===== src/rtl/ab_request_arbiter.sv =====
// Round-robin front end for associative_buffer: two requesters share the buffer,
// each accepted request becomes a one-cycle buffer command and a per-requester response.

`ifndef REG_CTRL_WIDTH
`define REG_CTRL_WIDTH 2
`endif
`ifndef REG_CTRL_NOP
`define REG_CTRL_NOP 2'b00
`endif
`ifndef REG_CTRL_LD
`define REG_CTRL_LD 2'b01
`endif
`ifndef REG_CTRL_INC
`define REG_CTRL_INC 2'b10
`endif
`ifndef REG_CTRL_CLR
`define REG_CTRL_CLR 2'b11
`endif

module ab_request_arbiter #(
    parameter int KEY_WIDTH      = 4,
    parameter int DATA_WIDTH     = 2,
    parameter int TIMEOUT_CYCLES = 8
) (
    input  logic                       clk,
    input  logic                       async_reset,
    input  logic [1:0]                 req_valid,
    input  logic [1:0]                 req_op0,
    input  logic [1:0]                 req_op1,
    input  logic [KEY_WIDTH-1:0]       req_key0,
    input  logic [KEY_WIDTH-1:0]       req_key1,
    input  logic [DATA_WIDTH-1:0]      req_data0,
    input  logic [DATA_WIDTH-1:0]      req_data1,
    output logic [1:0]                 req_ready,
    output logic [1:0]                 rsp_valid,
    output logic                       rsp_hit,
    output logic [DATA_WIDTH-1:0]      rsp_data,
    output logic                       busy,
    output logic [`REG_CTRL_WIDTH-1:0] buf_ctrl,
    output logic [KEY_WIDTH-1:0]       buf_key,
    output logic [DATA_WIDTH-1:0]      buf_data,
    output logic                       buf_trigger_read,
    input  logic [DATA_WIDTH-1:0]      buf_data_output,
    input  logic                       buf_data_valid
);

    localparam logic [1:0] ST_IDLE    = 2'd0;
    localparam logic [1:0] ST_ISSUE   = 2'd1;
    localparam logic [1:0] ST_WAIT_RD = 2'd2;
    localparam logic [1:0] ST_RESP    = 2'd3;

    localparam logic [1:0] OP_LOAD  = 2'b00;
    localparam logic [1:0] OP_INC   = 2'b01;
    localparam logic [1:0] OP_CLEAR = 2'b10;
    localparam logic [1:0] OP_READ  = 2'b11;

    localparam logic [7:0] TIMEOUT_LAST = 8'(TIMEOUT_CYCLES - 1);

    logic [1:0]            state_r;
    logic                  last_grant_r;
    logic [1:0]            op_r;
    logic                  id_r;
    logic [7:0]            cnt_r;
    logic                  grant_s;
    logic                  accept_s;
    logic [1:0]            sel_op_s;
    logic [KEY_WIDTH-1:0]  sel_key_s;
    logic [DATA_WIDTH-1:0] sel_data_s;

    // Buffer command for an operation; reads are signalled by trigger_read instead.
    function automatic logic [`REG_CTRL_WIDTH-1:0] ctrl_code(input logic [1:0] op);
        logic [`REG_CTRL_WIDTH-1:0] code;
        case (op)
            OP_LOAD:  code = `REG_CTRL_LD;
            OP_INC:   code = `REG_CTRL_INC;
            OP_CLEAR: code = `REG_CTRL_CLR;
            OP_READ:  code = `REG_CTRL_NOP;
            default:  code = `REG_CTRL_NOP;
        endcase
        return code;
    endfunction

    // Round-robin grant and combinational accept strobe, only offered in IDLE.
    always_comb begin
        grant_s   = 1'b0;
        req_ready = 2'b00;
        if (state_r == ST_IDLE) begin
            case (req_valid)
                2'b01:   grant_s = 1'b0;
                2'b10:   grant_s = 1'b1;
                2'b11:   grant_s = ~last_grant_r;
                default: grant_s = 1'b0;
            endcase
            if (req_valid != 2'b00) begin
                req_ready = grant_s ? 2'b10 : 2'b01;
            end else begin
                req_ready = 2'b00;
            end
        end else begin
            req_ready = 2'b00;
        end
    end

    // Fields of the granted requester.
    always_comb begin
        accept_s   = |(req_valid & req_ready);
        sel_op_s   = grant_s ? req_op1   : req_op0;
        sel_key_s  = grant_s ? req_key1  : req_key0;
        sel_data_s = grant_s ? req_data1 : req_data0;
    end

    // Sequencer: accept, issue one buffer pulse, optionally wait for read data, respond.
    always_ff @(posedge clk or posedge async_reset) begin
        if (async_reset) begin
            state_r          <= ST_IDLE;
            last_grant_r     <= 1'b1;
            op_r             <= OP_LOAD;
            id_r             <= 1'b0;
            cnt_r            <= 8'd0;
            rsp_valid        <= 2'b00;
            rsp_hit          <= 1'b0;
            rsp_data         <= {DATA_WIDTH{1'b0}};
            busy             <= 1'b0;
            buf_ctrl         <= `REG_CTRL_NOP;
            buf_key          <= {KEY_WIDTH{1'b0}};
            buf_data         <= {DATA_WIDTH{1'b0}};
            buf_trigger_read <= 1'b0;
        end else begin
            case (state_r)
                ST_IDLE: begin
                    if (accept_s) begin
                        op_r             <= sel_op_s;
                        id_r             <= grant_s;
                        last_grant_r     <= grant_s;
                        buf_key          <= sel_key_s;
                        buf_data         <= sel_data_s;
                        buf_ctrl         <= ctrl_code(sel_op_s);
                        buf_trigger_read <= (sel_op_s == OP_READ);
                        busy             <= 1'b1;
                        state_r          <= ST_ISSUE;
                    end
                end
                ST_ISSUE: begin
                    buf_ctrl         <= `REG_CTRL_NOP;
                    buf_trigger_read <= 1'b0;
                    cnt_r            <= 8'd0;
                    if (op_r == OP_READ) begin
                        state_r <= ST_WAIT_RD;
                    end else begin
                        rsp_valid <= id_r ? 2'b10 : 2'b01;
                        rsp_hit   <= 1'b1;
                        rsp_data  <= {DATA_WIDTH{1'b0}};
                        state_r   <= ST_RESP;
                    end
                end
                ST_WAIT_RD: begin
                    // Valid on the final counter cycle still counts as a hit.
                    if (buf_data_valid) begin
                        rsp_valid <= id_r ? 2'b10 : 2'b01;
                        rsp_hit   <= 1'b1;
                        rsp_data  <= buf_data_output;
                        state_r   <= ST_RESP;
                    end else if (cnt_r == TIMEOUT_LAST) begin
                        rsp_valid <= id_r ? 2'b10 : 2'b01;
                        rsp_hit   <= 1'b0;
                        rsp_data  <= {DATA_WIDTH{1'b0}};
                        state_r   <= ST_RESP;
                    end else begin
                        cnt_r <= cnt_r + 8'd1;
                    end
                end
                ST_RESP: begin
                    rsp_valid <= 2'b00;
                    rsp_hit   <= 1'b0;
                    rsp_data  <= {DATA_WIDTH{1'b0}};
                    busy      <= 1'b0;
                    cnt_r     <= 8'd0;
                    buf_key   <= {KEY_WIDTH{1'b0}};
                    buf_data  <= {DATA_WIDTH{1'b0}};
                    state_r   <= ST_IDLE;
                end
                default: begin
                    state_r          <= ST_IDLE;
                    rsp_valid        <= 2'b00;
                    busy             <= 1'b0;
                    buf_ctrl         <= `REG_CTRL_NOP;
                    buf_trigger_read <= 1'b0;
                end
            endcase
        end
    end

endmodule


===== config.mk =====
export PLATFORM = ihp-sg13g2
export DESIGN_NAME = ab_request_arbiter
export DESIGN_NICKNAME = d
export VERILOG_FILES = /design/src/rtl/ab_request_arbiter.sv
export SDC_FILE = /design/constraint.sdc
export NUM_CORES = 1
export LEC_CHECK = 0
export BUFFER_PORTS_ARGS = -buffer_cell sg13g2_buf_2
export CORE_ASPECT_RATIO = 0.7
export CORE_MARGIN = 22
export CORE_UTILIZATION = 49
export CTS_CLUSTER_DIAMETER = 60
export CTS_CLUSTER_SIZE = 8
export DETAILED_ROUTE_END_ITERATION = 10
export GPL_ROUTABILITY_DRIVEN = 0
export PLACE_DENSITY_LB_ADDON = 0.12
export SYNTH_ARGS = -nofsm -noshare
export SYNTH_HDL_FRONTEND = slang
export SYNTH_SLANG_ARGS = --single-unit

===== constraint.sdc =====
create_clock -name clk -period 1 [get_ports clk]
set_clock_uncertainty 0.15 [all_clocks]
set_input_delay 0.2 -clock clk [delete_from_list [all_inputs] [get_ports clk]]
set_output_delay 0.2 -clock clk [all_outputs]
set_load 0.005 [all_outputs]

===== ihp-sg13g2_excerpts/config.mk =====
# Excerpt of ihp-sg13g2/config.mk
# The design's config.mk overrides what is set with ?=.
export DONT_USE_CELLS += \
sg13g2_lgcp_1 \
sg13g2_sighold \
sg13g2_slgcp_1 \
sg13g2_dfrbp_2
export MIN_ROUTING_LAYER    ?= Metal2
export MAX_ROUTING_LAYER    ?= Metal5

===== ihp-sg13g2_excerpts/tech.lef =====
# Excerpt of ihp-sg13g2/lef/sg13g2_tech.lef
LAYER Metal1
  TYPE ROUTING ;
  DIRECTION HORIZONTAL ;
  PITCH 0.42 ;
  WIDTH 0.16 ;
END Metal1
LAYER Metal2
  TYPE ROUTING ;
  DIRECTION VERTICAL ;
  PITCH 0.48 ;
  WIDTH 0.20 ;
END Metal2
LAYER Metal3
  TYPE ROUTING ;
  DIRECTION HORIZONTAL ;
  PITCH 0.42 ;
  WIDTH 0.20 ;
END Metal3
LAYER Metal4
  TYPE ROUTING ;
  DIRECTION VERTICAL ;
  PITCH 0.48 ;
  WIDTH 0.20 ;
END Metal4
LAYER Metal5
  TYPE ROUTING ;
  DIRECTION HORIZONTAL ;
  PITCH 0.42 ;
  WIDTH 0.20 ;
END Metal5
# Excerpt of ihp-sg13g2/lef/sg13g2_stdcell.lef
SITE CoreSite
  CLASS CORE ;
  SIZE 0.48 BY 3.78 ;
END CoreSite

===== ihp-sg13g2_excerpts/setRC.tcl =====
# Excerpt of ihp-sg13g2/setRC.tcl
# kohm/um and pF/um, for estimates until the routed wires are extracted.
set_layer_rc -layer Metal2 -resistance 2.53519E-03 -capacitance 1.69121E-04
set_layer_rc -layer Metal3 -resistance 1.54329E-03 -capacitance 1.82832E-04
set_layer_rc -layer Metal4 -resistance 6.31424E-04 -capacitance 1.66454E-04
set_layer_rc -layer Metal5 -resistance 6.84051E-04 -capacitance 8.57431E-05
set_wire_rc -signal -resistance 2.07259E-03 -capacitance 1.73072E-04
set_wire_rc -clock -resistance 2.48603E-03 -capacitance 1.44812E-04

===== ihp-sg13g2_excerpts/cells.lib =====
/* Parts of the Liberty data used for synthesis and timing (excerpt, values as in the source).
   Cells: for some kinds of gate, the type with the most total area after synthesis of run 1. It
   also covers part of the worst setup path after synthesis of run 1. Delay tables are given for
   some arcs of that path. Where several tables fit an arc's edges, the slowest sets its delay;
   tables that set no delay on this path are left out. Further tables are examples, with their first
   few index points only. Other cells, attributes and tables are omitted. */
/* ihp-sg13g2/lib/sg13g2_stdcell_typ_1p20V_25C.lib */
library (sg13g2_stdcell_typ_1p20V_25C) {
  delay_model : table_lookup;
  capacitive_load_unit (1,pf);
  leakage_power_unit : "1pW";
  time_unit : "1ns";
  voltage_unit : "1V";
  nom_temperature : 25;
  nom_voltage : 1.2;
  operating_conditions (sg13g2_stdcell_typ_1p20V_25C) {
    process : 1;
    temperature : 25;
    voltage : 1.2;
  }
  power_lut_template (POWER_7x7ds1) {
    variable_1 : input_transition_time;
    variable_2 : total_output_net_capacitance;
  }
  lu_table_template (TIMING_DELAY_7x7ds1) {
    variable_1 : input_net_transition;
    variable_2 : total_output_net_capacitance;
  }
  power_lut_template (passive_POWER_7x1ds1) {
    variable_1 : input_transition_time;
  }
  cell (sg13g2_a21o_1) {
    area : 12.7008;
    cell_leakage_power : 158.296;
    pin (X) {
      direction : "output";
      function : "((A1*A2)+B1)";
      max_capacitance : 0.3;
      timing () {
        related_pin : "B1";
        timing_sense : positive_unate;
        timing_type : combinational;
        when : "(A1 * !A2)";
        cell_fall (TIMING_DELAY_7x7ds1) {
          index_1 ("0.0186, 0.0966, 0.174, 0.3294, 0.6408, 1.263, 2.5074");
          index_2 ("0.001, 0.0234, 0.039, 0.0648, 0.108, 0.18, 0.3");
          values ( \
            "0.0901402, 0.154753, 0.190701, 0.248833, 0.345181, 0.505336, 0.771759", \
            "0.12255, 0.187535, 0.223801, 0.282021, 0.378277, 0.538487, 0.805015", \
            "0.146158, 0.212662, 0.249121, 0.307515, 0.404032, 0.564307, 0.83072", \
            "0.180788, 0.24963, 0.286374, 0.344934, 0.441959, 0.602351, 0.869126", \
            "0.228856, 0.303456, 0.340949, 0.39918, 0.496167, 0.656833, 0.923722", \
            "0.291131, 0.376099, 0.414691, 0.472539, 0.569275, 0.729958, 0.997325", \
            "0.370661, 0.475097, 0.517637, 0.578478, 0.676273, 0.835808, 1.10286" \
          );
        }
      }
    }
    pin (A1) {
      direction : "input";
      capacitance : 0.00271758;
    }
    pin (A2) {
      direction : "input";
      capacitance : 0.00280734;
    }
    pin (B1) {
      direction : "input";
      capacitance : 0.00263163;
    }
  }
  cell (sg13g2_buf_8) {
    area : 23.5872;
    pin (X) {
      direction : "output";
      function : "A";
      max_capacitance : 2.4;
      timing () {
        related_pin : "A";
        timing_sense : positive_unate;
        timing_type : combinational;
        cell_rise (TIMING_DELAY_7x7ds1) {
          index_1 ("0.0186, 0.0966, 0.174, 0.3294, 0.6408, 1.263, 2.5074");
          index_2 ("0.001, 0.1872, 0.312, 0.5184, 0.864, 1.44, 2.4");
          values ( \
            "0.0558704, 0.128711, 0.172578, 0.244419, 0.365035, 0.565099, 0.898737", \
            "0.0936785, 0.167695, 0.211413, 0.283443, 0.403843, 0.604508, 0.938082", \
            "0.118276, 0.194256, 0.23788, 0.309986, 0.430223, 0.630608, 0.964049", \
            "0.153844, 0.234287, 0.277558, 0.348997, 0.468887, 0.668695, 1.00243", \
            "0.202884, 0.292883, 0.335451, 0.406911, 0.526009, 0.725633, 1.05896", \
            "0.269509, 0.377137, 0.419155, 0.489546, 0.608051, 0.806617, 1.13888", \
            "0.359444, 0.487487, 0.536873, 0.606497, 0.725066, 0.923544, 1.25452" \
          );
        }
      }
    }
    pin (A) {
      direction : "input";
      capacitance : 0.00856578;
    }
  }
  cell (sg13g2_dfrbpq_1) {
    area : 48.9888;
    cell_leakage_power : 510.516;
    pin (Q) {
      direction : "output";
      function : "IQ";
      max_capacitance : 0.3;
    }
    pin (CLK) {
      direction : "input";
      capacitance : 0.00276968;
      internal_power () {
        rise_power (passive_POWER_7x1ds1) {
          index_1 ("0.0186, 0.0966, 0.174");
          values ( \
            "0.0110468, 0.0106605, 0.0106869" \
          );
        }
      }
    }
    pin (D) {
      direction : "input";
      capacitance : 0.00141962;
    }
    pin (RESET_B) {
      direction : "input";
      capacitance : 0.00508666;
    }
    ff (IQ,IQN) {
      clear : "RESET_B'";
      clocked_on : "CLK";
      next_state : "D";
    }
  }
  cell (sg13g2_inv_1) {
    area : 5.4432;
    cell_leakage_power : 63.0032;
    pin (Y) {
      direction : "output";
      function : "!(A)";
      max_capacitance : 0.3;
      internal_power () {
        related_pin : "A";
        rise_power (POWER_7x7ds1) {
          index_1 ("0.0186, 0.0966");
          index_2 ("0.001, 0.0234, 0.039");
          values ( \
            "0.00151837, 0.00195253, 0.00194656", \
            "0.00151792, 0.00171085, 0.00178751" \
          );
        }
      }
    }
    pin (A) {
      direction : "input";
      capacitance : 0.00286745;
    }
  }
  cell (sg13g2_o21ai_1) {
    area : 9.072;
    cell_leakage_power : 126.64;
    pin (Y) {
      direction : "output";
      function : "!((A1+A2)*B1)";
      max_capacitance : 0.3;
    }
    pin (A1) {
      direction : "input";
      capacitance : 0.00337155;
    }
    pin (A2) {
      direction : "input";
      capacitance : 0.0033406;
    }
    pin (B1) {
      direction : "input";
      capacitance : 0.00320963;
    }
  }
}

; After elaboration in Yosys (flattened, before gate mapping)
; Cells that the tools add are included.
[classes]
n_bitwise = 2
div = 0
n_addsub = 1
n_eq_ne = 15
n_mux = 41
n_lt_le_gt_ge = 0
reduce_logical = 15
shift = 0
n_mul = 0
[op_table]
columns = operator, n
row1 = 2-to-1 mux 2 bit, 17
row2 = 2-to-1 mux 8 bit, 2
row3 = one-hot mux 2 bit (4 select lines), 2
row4 = one-hot mux 8 bit (2 select lines), 1
row5 = "== test 2 bit, second input constant", 7
row6 = one-hot mux 2 bit (3 select lines), 2
row7 = "adder 8 x 1 -> 8 bit, second input constant", 1
row8 = "== test 8 x 3 -> 1 bit, second input constant", 1
row9 = 2-to-1 mux 1 bit, 8
row10 = 2-to-1 mux 4 bit, 2
row11 = "inequality test 2 bit, second input constant", 4
row12 = one-hot mux 2 bit (2 select lines), 2
row13 = one-hot mux 4 bit (2 select lines), 1
row14 = AND reduction 2 bit, 4
row15 = nonzero test 2 bit, 4
row16 = one-hot mux 1 bit (2 select lines), 3
row17 = AND reduction 3 bit, 2
row18 = "== test 2 x 1 -> 1 bit, second input constant", 2
row19 = zero test 2 bit, 2
row20 = OR reduction 2 bit, 2
row21 = "inequality test 3 bit, second input constant", 1
row22 = one-hot mux 1 bit (3 select lines), 1
row23 = nonzero test 3 bit, 1
row24 = bitwise AND 2 bit, 1
row25 = NOT 1 bit, 1
[totals]
memories = 0
output_inout_bits = 17
mem_bits_rw = 0
reg_bits = 29
latchBits = 0
rom_bits = 0

; Logic depth before layout (Yosys ltp)
; Gate-level depths: netlist of run 1.
[logic_depth]
word_depth = 10
mapped_depth = 6

; Worst setup path before layout of run 1
; No wires, ideal clock.
[synth_path]
path_type = reg-to-reg
startpoint = reg state_r[1]
endpoint = reg buf_data[0]
synth_period_minus_slack_ns = 1.039
setup_slack_ns = -0.039
path_buffers = 1
t_arrival_ns = 0.769
setup_time_ns = 0.119
path_stages_with_launch = 7
required_time_ns = 0.731
path_cell_list = dfrbpq_1 -> nor2_2 -> nand3_1 -> inv_2 -> buf_8 -> a221oi_1 -> a21o_1
[synth_via]
elab_cells_between_ends = 12
classes_between = eq/ne: 2 / mux: 5 / bitwise: 1 / reduce/logical: 4
[synth_lines]
columns = item, line_no
row1 = "start, declared", 59  ; logic [1:0] state_r;
row2 = "start signal, assigned", 115  ; state_r <= ST_IDLE;
row3 = "start signal, assigned", 140  ; state_r <= ST_ISSUE;
row4 = "start signal, assigned", 148  ; state_r <= ST_WAIT_RD;
row5 = zero test 2 bit, 87  ; if (state_r == ST_IDLE) begin
row6 = 2-to-1 mux 1 bit, 87
row7 = net grant_s, 64  ; logic grant_s;
row8 = 2-to-1 mux 2 bit, 109  ; sel_data_s = grant_s ? req_data1 : req_data0;
row9 = 2-to-1 mux 2 bit, 131  ; if (accept_s) begin
row10 = one-hot mux 2 bit (2 select lines), 129  ; case (state_r)
row11 = "end signal, assigned", 126  ; buf_data <= {DATA_WIDTH{1'b0}};
row12 = "end signal, assigned", 136  ; buf_data <= sel_data_s;
row13 = "end signal, assigned", 179  ; buf_data <= {DATA_WIDTH{1'b0}};
row14 = "end, declared", 41  ; output logic [DATA_WIDTH-1:0] buf_data,
; The timed path passes the listed nets, and every way through them passes these cells. The select of a mux whose other input is x is not followed.
; A chain may end at the register's enable or synchronous reset.

; Final worst setup path of run 1
[layout_path]
startpoint = reg state_r[0]
endpoint = out req_ready[0]
[layout_via]
elab_chain_cells = 2
[layout_rtl]
columns = item, line_no
row1 = zero test 2 bit, 87
row2 = 2-to-1 mux 2 bit, 87
row3 = "end, declared", 34  ; output logic [1:0] req_ready,
; No other way between the ends.

; Use of the excerpt's cells after synthesis of run 1
[synth_cell_usage]
columns = cell_type, n, total_area_um2
row1 = dfrbpq_1, 29, 1420.7
row2 = inv_1, 24, 130.6
row3 = a21o_1, 9, 114.3
row4 = o21ai_1, 12, 108.9
row5 = buf_8, 1, 23.6
row6 = other types (25), 101, 1005.1
row7 = all cells, 176, 2803.2

; Worst setup path after synthesis of run 1, arc by arc
; No wires, ideal clock.
[synth_path_start]
path_type = reg-to-reg
launch_clk_at_ns = 0.0000
[synth_path_arcs]
columns = cell_type, arc, edge_in_out, input_transition_ns, fanout, output_load_pF, cell_delay_ns, out_arrival_ns
row1 = dfrbpq_1, CLK->Q, rise->fall, 0.0000, 5, 0.0154, 0.1806, 0.1806
row2 = nor2_2, A->Y, fall->rise, 0.0558, 3, 0.0086, 0.0742, 0.2548
row3 = nand3_1, B->Y, rise->fall, 0.0561, 5, 0.0192, 0.1788, 0.4336
row4 = inv_2, A->Y, fall->rise, 0.1789, 3, 0.0146, 0.0773, 0.5109
row5 = buf_8, A->X, rise->rise, 0.0634, 10, 0.0287, 0.0885, 0.5994
row6 = a221oi_1, B1->Y, rise->fall, 0.0297, 1, 0.0026, 0.0569, 0.6563
row7 = a21o_1, B1->X, fall->fall, 0.0706, 1, 0.0014, 0.1130, 0.7693
[synth_path_end]
t_arrival_ns = 0.7693
required_time_ns = 0.7307
setup_slack_ns = -0.0386

==> reports/metrics.yaml, run 1 <==
run_status:
  outcome: "complete, but fails checks"
  violations: "setup timing"
final_layout:
  utilization_pct: 74.4
  nets: 307
  antenna_cells: 0
  post-route-cell-area_um2: 4060
  layout-drive-gt1-share_pct: 33.9
  area_growth_pct: 44.9
detailed_routing:
  wl_per_cell_um: 22.9
  ant_nets: 0
  drt_pass1_iterations: 4
  vias: 1593
  drtIter0Drc: 85
  drc: 0
  routed_wl_mm: 6.63
  viasPerCell: 5.51
setup_path:
  cp-start-kind: "register"
  cp_data_arrival_time_ns: 0.85
  path_class: "register to primary output"
  end_kind: "primary output"
  path_max_fanout: 3
  required_ns: 0.65
  reg2reg_depth: 8
power_and_ir_drop:
  p_comb_share_pct: 37.3
  seq_power_share_pct: 48.5
  p_clk_share_pct: 14.2
  vdd_drop_max_uv: 16000
  p_per_area_nw_per_um2: 1190
  power.switching_uw: 1290
  power_leakage_uw: 0.121
  intPower_uw: 3560
  swShare_pct: 26.6
synth:
  ys_top_cells_by_area: "dfrbpq_1 51%, inv_1 4.7%, a21o_1 4.1%, o21ai_1 3.9%, nor2_1 3.6%"
  synth_flop_cell: "dfrbpq_1"
  synthTopCellsByCount: "29 x dfrbpq_1, 24 x inv_1, 14 x nor2_1, 12 x o21ai_1"
  avgSynthCellArea_um2: 15.9
  synth_area_um2: 2800
  yosys.cell_types.count: 30
  synth_seq_area_share_pct: 50.7
  syn_nets: 199
  synth_seq_cells: 29
  synthCells: 176
  yosys_warnings: 1
  yosysTopAreaCellShare_pct: 50.7
  yosysMostFrequentCell: "dfrbpq_1"
  synth_top_area_cell: "dfrbpq_1"
die:
  ios: 40
  tap-cell-count: 0
  die_width_um: 134
  fp-row-count: 16
  fp.dieArea_um2: 14400
  start_util_pct: 51.4
  die_y_um: 107
  core_area_um2: 5460
placed_design:
  pre_cts_ws_ns: -0.156
  dpl_cell_area_um2: 3470
  io_buffers: 39
  hpwl_mm: 4.70
sta:
  worst-slew-pin-transition_ns: 0.189
  drv_fanout: 0
  relSlewSlack_pct: 92.5
  hold_viol: 0
  layout_min_cycle_time_ns: 1.20
  rsz0062_at_grt: "true"
  slew_violations: 0
  max_freq_mhz: 834
  post-route-worst-setup-slack_ns: -0.199
  report.final.setup_viol: 29
  finalCritPeriodShare_pct: 120
hold_path:
  min_path_type: "input pin to register"
  min_path_cells: 3
cts:
  ctsHtreeMaxLevel: 3
  cts_buffers: 9
  clk_latency_ns: 0.23
  clkTransAtPathRegs_ns: 0.04
  cts_tree: "built"
  cts.sinks: 29
  cts-root-buf: "buf_4"
  clockBufferDepth: 2
global_route:
  grt.overflow.total: 0
  grt_antenna_before_repair: 0
  grt_max_degree: 9
  grt_pass1_wl_mm: 10.3
  grt_usage_pct: 6.66
  grt_pass1_vias: 1623
flow_run:
  maxCapViolCount: 0
-- worst paths after layout --
check,slack (ns),to,startpoint
worst max-delay path,-0.20,req_ready[0],state_r[0]
worst min-delay path,0.04,op_r[1],req_op0[1]
worst max register to register,-0.16,buf_key[0],last_grant_r
worst min register to register,0.16,rsp_data[0],rsp_data[0]
max in group asynchronous,0.44,rsp_data[0],async_reset
min in group asynchronous,0.08,cnt_r[4],async_reset
-- metal layers --
| metal | vias up | track usage, % | wire (um) |
|---|---|---|---|
| Metal3 | 45 | 10.1 | 2910 |
| Metal4 | 0 | 0.137 | 213 |
| Metal5 | - | 0 | 0 |
| Metal1 | 840 | - | - |
| Metal2 | 708 | 17.6 | 3500 |
-- worst max-delay path: stages (launching register included) --
cell      delay, ns
dfrbpq_2       0.19
nor2_2         0.08
nor2b_2        0.13
buf_1          0.07
and2_1         0.08
buf_2          0.07
-- state kept, by name (all words and copies together), names as in the netlist --
name,cells
state_r,2
id_r,1
op_r,2
rsp_data,2
busy,1
cnt_r,8
rsp_valid,2
buf_key,4
buf_trigger_read,1
last_grant_r,1
buf_ctrl,2
buf_data,2
rsp_hit,1
-- cells in the final DEF, fill, tap and decap left out --
| cell type | count |
|---|---|
| mux2_1 | 2 |
| or4_1 | 1 |
| and2_1 | 3 |
| buf_16 | 1 |
| nor3_2 | 4 |
| a22oi_1 | 1 |
| buf_1 | 42 |
| or2_1 | 2 |
| nand3_1 | 10 |
| o21ai_1 | 12 |
| and3_1 | 1 |
| dfrbpq_1 | 25 |
| nor4_2 | 3 |
| nand2b_1 | 4 |
| a21o_1 | 9 |
| and2_2 | 1 |
| nand2b_2 | 1 |
| or3_1 | 2 |
| buf_8 | 7 |
| buf_4 | 13 |
| xnor2_1 | 6 |
| nand3b_1 | 3 |
| nand4_1 | 4 |
| a21oi_2 | 1 |
| nand2_2 | 2 |
| xor2_1 | 1 |
| inv_1 | 26 |
| nor2b_2 | 2 |
| nor2b_1 | 3 |
| inv_2 | 2 |
| buf_2 | 52 |
| a221oi_1 | 6 |
| a21oi_1 | 6 |
| nor2_2 | 5 |
| nor2_1 | 10 |
| dfrbpq_2 | 4 |
| nor3_1 | 2 |
| dlygate4sd3_1 | 2 |
| nand2_1 | 8 |
-- timing repair --
action | 4_1_cts | 5_1_grt
pin swaps | 14 | 14
setup buffers | 34 | 9
endpoints found under the hold margin | 1 | 1
gates resized for setup | 18 | 26
endpoints found under the setup margin | 24 | 29
hold buffers | 1 | 1
-- cell type report --
type	instances	area, um^2
multi-input combinational	115	1270
fill	236	1400
clock buffer	13	160
timing repair buffer	104	1050
sequential	29	1430
inverter	25	140
clock inverter	3	16.3
-- power by group through the flow --
stage | clock network [uW] | logic, uW | registers (uW)
global route | 759 | 1990 | 2390
global placement | 0 | 1360 | 2350
finish | 689 | 1810 | 2350
floorplan | 0 | 771 | 2330
detailed placement | 0 | 1390 | 2370
CTS | 704 | 1580 | 2350
-- stage by stage --
stage                     total power [uW]  hold slack [ns]  setup TNS, ns  cells
final                                 4840           0.0365          -2.93    289
after global placement                3710            0.129          -1.53    251
after global routing                  5130           0.0318          -4.77    289
after floorplan                       3100            0.113        -0.0675    176
after CTS                             4630          0.00222          -1.96    283
after detailed placement              3760            0.132          -2.06    251
-- cell families (layout without fill, tap and decap cells) --
| group | after synthesis | in the layout | synth area share [%] |
|---|---|---|---|
| AOI/OAI and AO/OA | 35 | 35 | 13.7 |
| DFF | 29 | 29 | 50.7 |
| buffers and inverters | 32 | 145 | 7.38 |
| muxes | 2 | 2 | 1.29 |
| and+or+nand+nor | 71 | 71 | 23.3 |
| xor gates and xnor gates | 7 | 7 | 3.62 |
Power figures use the tool's default switching activity.
==> run 2, diff against run 1 <==
--- a/config.mk
+++ b/config.mk
@@ -9,6 +9,7 @@
 export CORE_ASPECT_RATIO = 0.7
 export CORE_MARGIN = 22
 export CORE_UTILIZATION = 49
+export CTS_BUF_LIST = sg13g2_buf_4 sg13g2_buf_8 sg13g2_buf_16
 export CTS_CLUSTER_DIAMETER = 60
 export CTS_CLUSTER_SIZE = 8
 export DETAILED_ROUTE_END_ITERATION = 10
==> run 2 against run 1 <==
- the run still ends with setup timing unresolved
- cell area fell by 0.18%
- hold slack got worse by 0.0020 ns
- clock-buffer cell count fell by 4
- first-iteration DRC count fell by 13%
- fmax rose by 0.23%
- combinational power barely moved
- core utilization fell by 0.13 points
- via count rose by 0.38%
- global-route usage did not move
- sequential share of layout area rose by 0.063 points
- critical path depth did not move
- critical endpoint unchanged
==> reports/metrics.yaml, run 2 (synthesis gave the netlist of run 1 again) <==
hold_path:
  min_path_cells: 3  # unchanged
  hold-path-endpoint: "op_r[1]"
  min_path_type: "input pin to register"
  hp-start: "req_op0[1]"
die:
  fp-row-count: 16  # unchanged
  ios: 40  # unchanged
  tap-cell-count: 0  # unchanged
  fp.dieArea_um2: 14400  # unchanged
  start_util_pct: 51.4  # unchanged
  die_y_um: 107  # unchanged
  die_width_um: 134  # unchanged
  core_area_um2: 5460  # unchanged
detailed_routing:
  wl_per_cell_um: 23.0  # +0.39%
  ant_nets: 0  # unchanged
  routed_wl_mm: 6.65  # +0.39%
  drt_pass1_iterations: 4  # unchanged
  vias: 1599  # +0.38%
  viasPerCell: 5.53  # +0.38%
  drc: 0  # unchanged
  drtIter0Drc: 74  # -13%
cts:
  clockBufferDepth: 2  # unchanged
  cts.sinks: 29  # unchanged
  cts_tree: "built"
  ctsHtreeMaxLevel: 3  # unchanged
  clk_latency_ns: 0.23  # about the same
  cts_buffers: 9  # unchanged
  cts-root-buf: "buf_4"
  clkTransAtPathRegs_ns: 0.04  # about the same
global_route:
  grt_usage_pct: 6.66  # unchanged
  grt_pass1_vias: 1623  # unchanged
  grt_max_degree: 9  # unchanged
  grt_antenna_before_repair: 0  # unchanged
  grt_pass1_wl_mm: 10.3  # unchanged
  grt.overflow.total: 0  # unchanged
final_layout:
  antenna_cells: 0  # unchanged
  area_growth_pct: 44.6
  top_register: "cnt_r"
  largest_registers: "cnt_r x8, buf_key x4"
  layout.cells.non_filler: 289  # unchanged
  utilization_pct: 74.3  # -0.13 points
  nets: 307  # unchanged
  final_cell_mix: "52 x buf_2, 38 x buf_1, 30 x inv_1"
  layout-drive-gt1-share_pct: 33.9  # unchanged
  largest_register_ffs: 8  # unchanged
  layout_commonest_cell: "buf_2"
sta:
  hold_viol: 0  # unchanged
  drv_fanout: 0  # unchanged
  worst-slew-pin-transition_ns: 0.189  # -0.0000994 ns
  layout_min_cycle_time_ns: 1.20  # -0.00270 ns
  max_freq_mhz: 836  # +0.23%
  slew_violations: 0  # unchanged
  report.final.setup_viol: 29  # unchanged
  relSlewSlack_pct: 92.5  # about the same
  tns_ns: -2.91  # +0.0255 ns
  rsz0062_at_grt: "true"
  post-route-worst-setup-slack_ns: -0.196  # +0.00270 ns
  finalCritPeriodShare_pct: 120  # -0.27 points
run_status:
  violations: "setup timing"
  outcome: "complete, but fails checks"
setup_path:
  cp-start-kind: "register"
  crit_chain: "nor2_2 -> nor2b_2 -> buf_1 -> and2_1 -> buf_2"
  r2r_slack_ns: -0.16  # about the same
  cp_data_arrival_time_ns: 0.85  # about the same
  reg2reg_depth: 8  # unchanged
  path_max_fanout: 3  # unchanged
  rr_startpoint: "last_grant_r"
  required_ns: 0.65  # about the same
  critPathMaxStageDelay_ns: 0.19  # about the same
  cp_slowest_cell: "dfrbpq_2"
  cp.buffers_inverters: 2  # unchanged
  critPathTopFamily: "simple AND/OR/NAND/NOR gates"
  path_class: "register to primary output"
  end_kind: "primary output"
  r2r-end: "buf_key[2]"
placed_design:
  io_buffers: 39  # unchanged
  dp.cells: 251  # unchanged
  hpwl_mm: 4.70  # unchanged
power_and_ir_drop:
  vdd_drop_max_uv: 16200  # +0.91%
  p_per_area_nw_per_um2: 1190  # -0.40%
  power_leakage_uw: 0.121  # +0.17%
  fin_total_pwr_uw: 4810  # -0.58%
flow_run:
  maxCapViolCount: 0  # unchanged
## run 2: how the worst max path moves through the flow
stage | start | to | slack, ns | cells after the start
global route | state_r[0] | req_ready[0] | -0.25 | 5
floorplan | req_valid[0] | buf_data[0] | -0.01 | 6
detailed placement | buf_data_valid | cnt_r[2] | -0.16 | 6
global placement | buf_data_valid | cnt_r[5] | -0.12 | 6
CTS | state_r[1] | req_ready[0] | -0.19 | 5
finish | state_r[0] | req_ready[0] | -0.20 | 5
## run 2: worst register-to-register path, stage delays in order, from the launching register on
cell and delay [ns]:
dfrbpq_1 0.18, nand2b_1 0.10, nand3_1 0.08, inv_2 0.05
buf_8 0.07, buf_2 0.09, buf_16 0.08, a221oi_1 0.13
a21o_1 0.10
## run 2: repair_timing
item / in CTS / in global routing
gates resized for setup: 18 / 26
setup endpoints to repair: 24 / 29
pin swaps: 14 / 14
hold buffers: 1 / 1
endpoints found under the hold margin: 1 / 1
setup buffers: 34 / 9
## run 2: area by class of cell
cell class / instances / area, um^2
inverter: 25 / 140
sequential: 29 / 1430
timing repair buffer: 104 / 1050
clock inverter: 7 / 38.1
fill: 237 / 1400
clock buffer: 9 / 131
multi-input combinational: 115 / 1270
## run 2: metal layers
layer   global-route usage (%)  vias up  routed length, um
Metal5                       0        -                  0
Metal4                   0.137        0                153
Metal3                    10.1       38               2910
Metal2                    17.6      720               3590
Metal1                       -      841                  -
## run 2: power breakdown
group          internal, uW  total, uW  switching [uW]
logic                   994       1810             811
clock network           349        660             311
registers              2180       2350             170
total                  3520       4810            1290
## run 2: through the flow
stage	setup WS, ns	cell area [um^2]	hold WS [ns]
global placement	-0.123	3470	0.129
global route	-0.254	4050	0.0338
CTS	-0.186	3860	0.00159
detailed placement	-0.156	3470	0.132
finish	-0.196	4050	0.0345
floorplan	-0.0135	2810	0.113
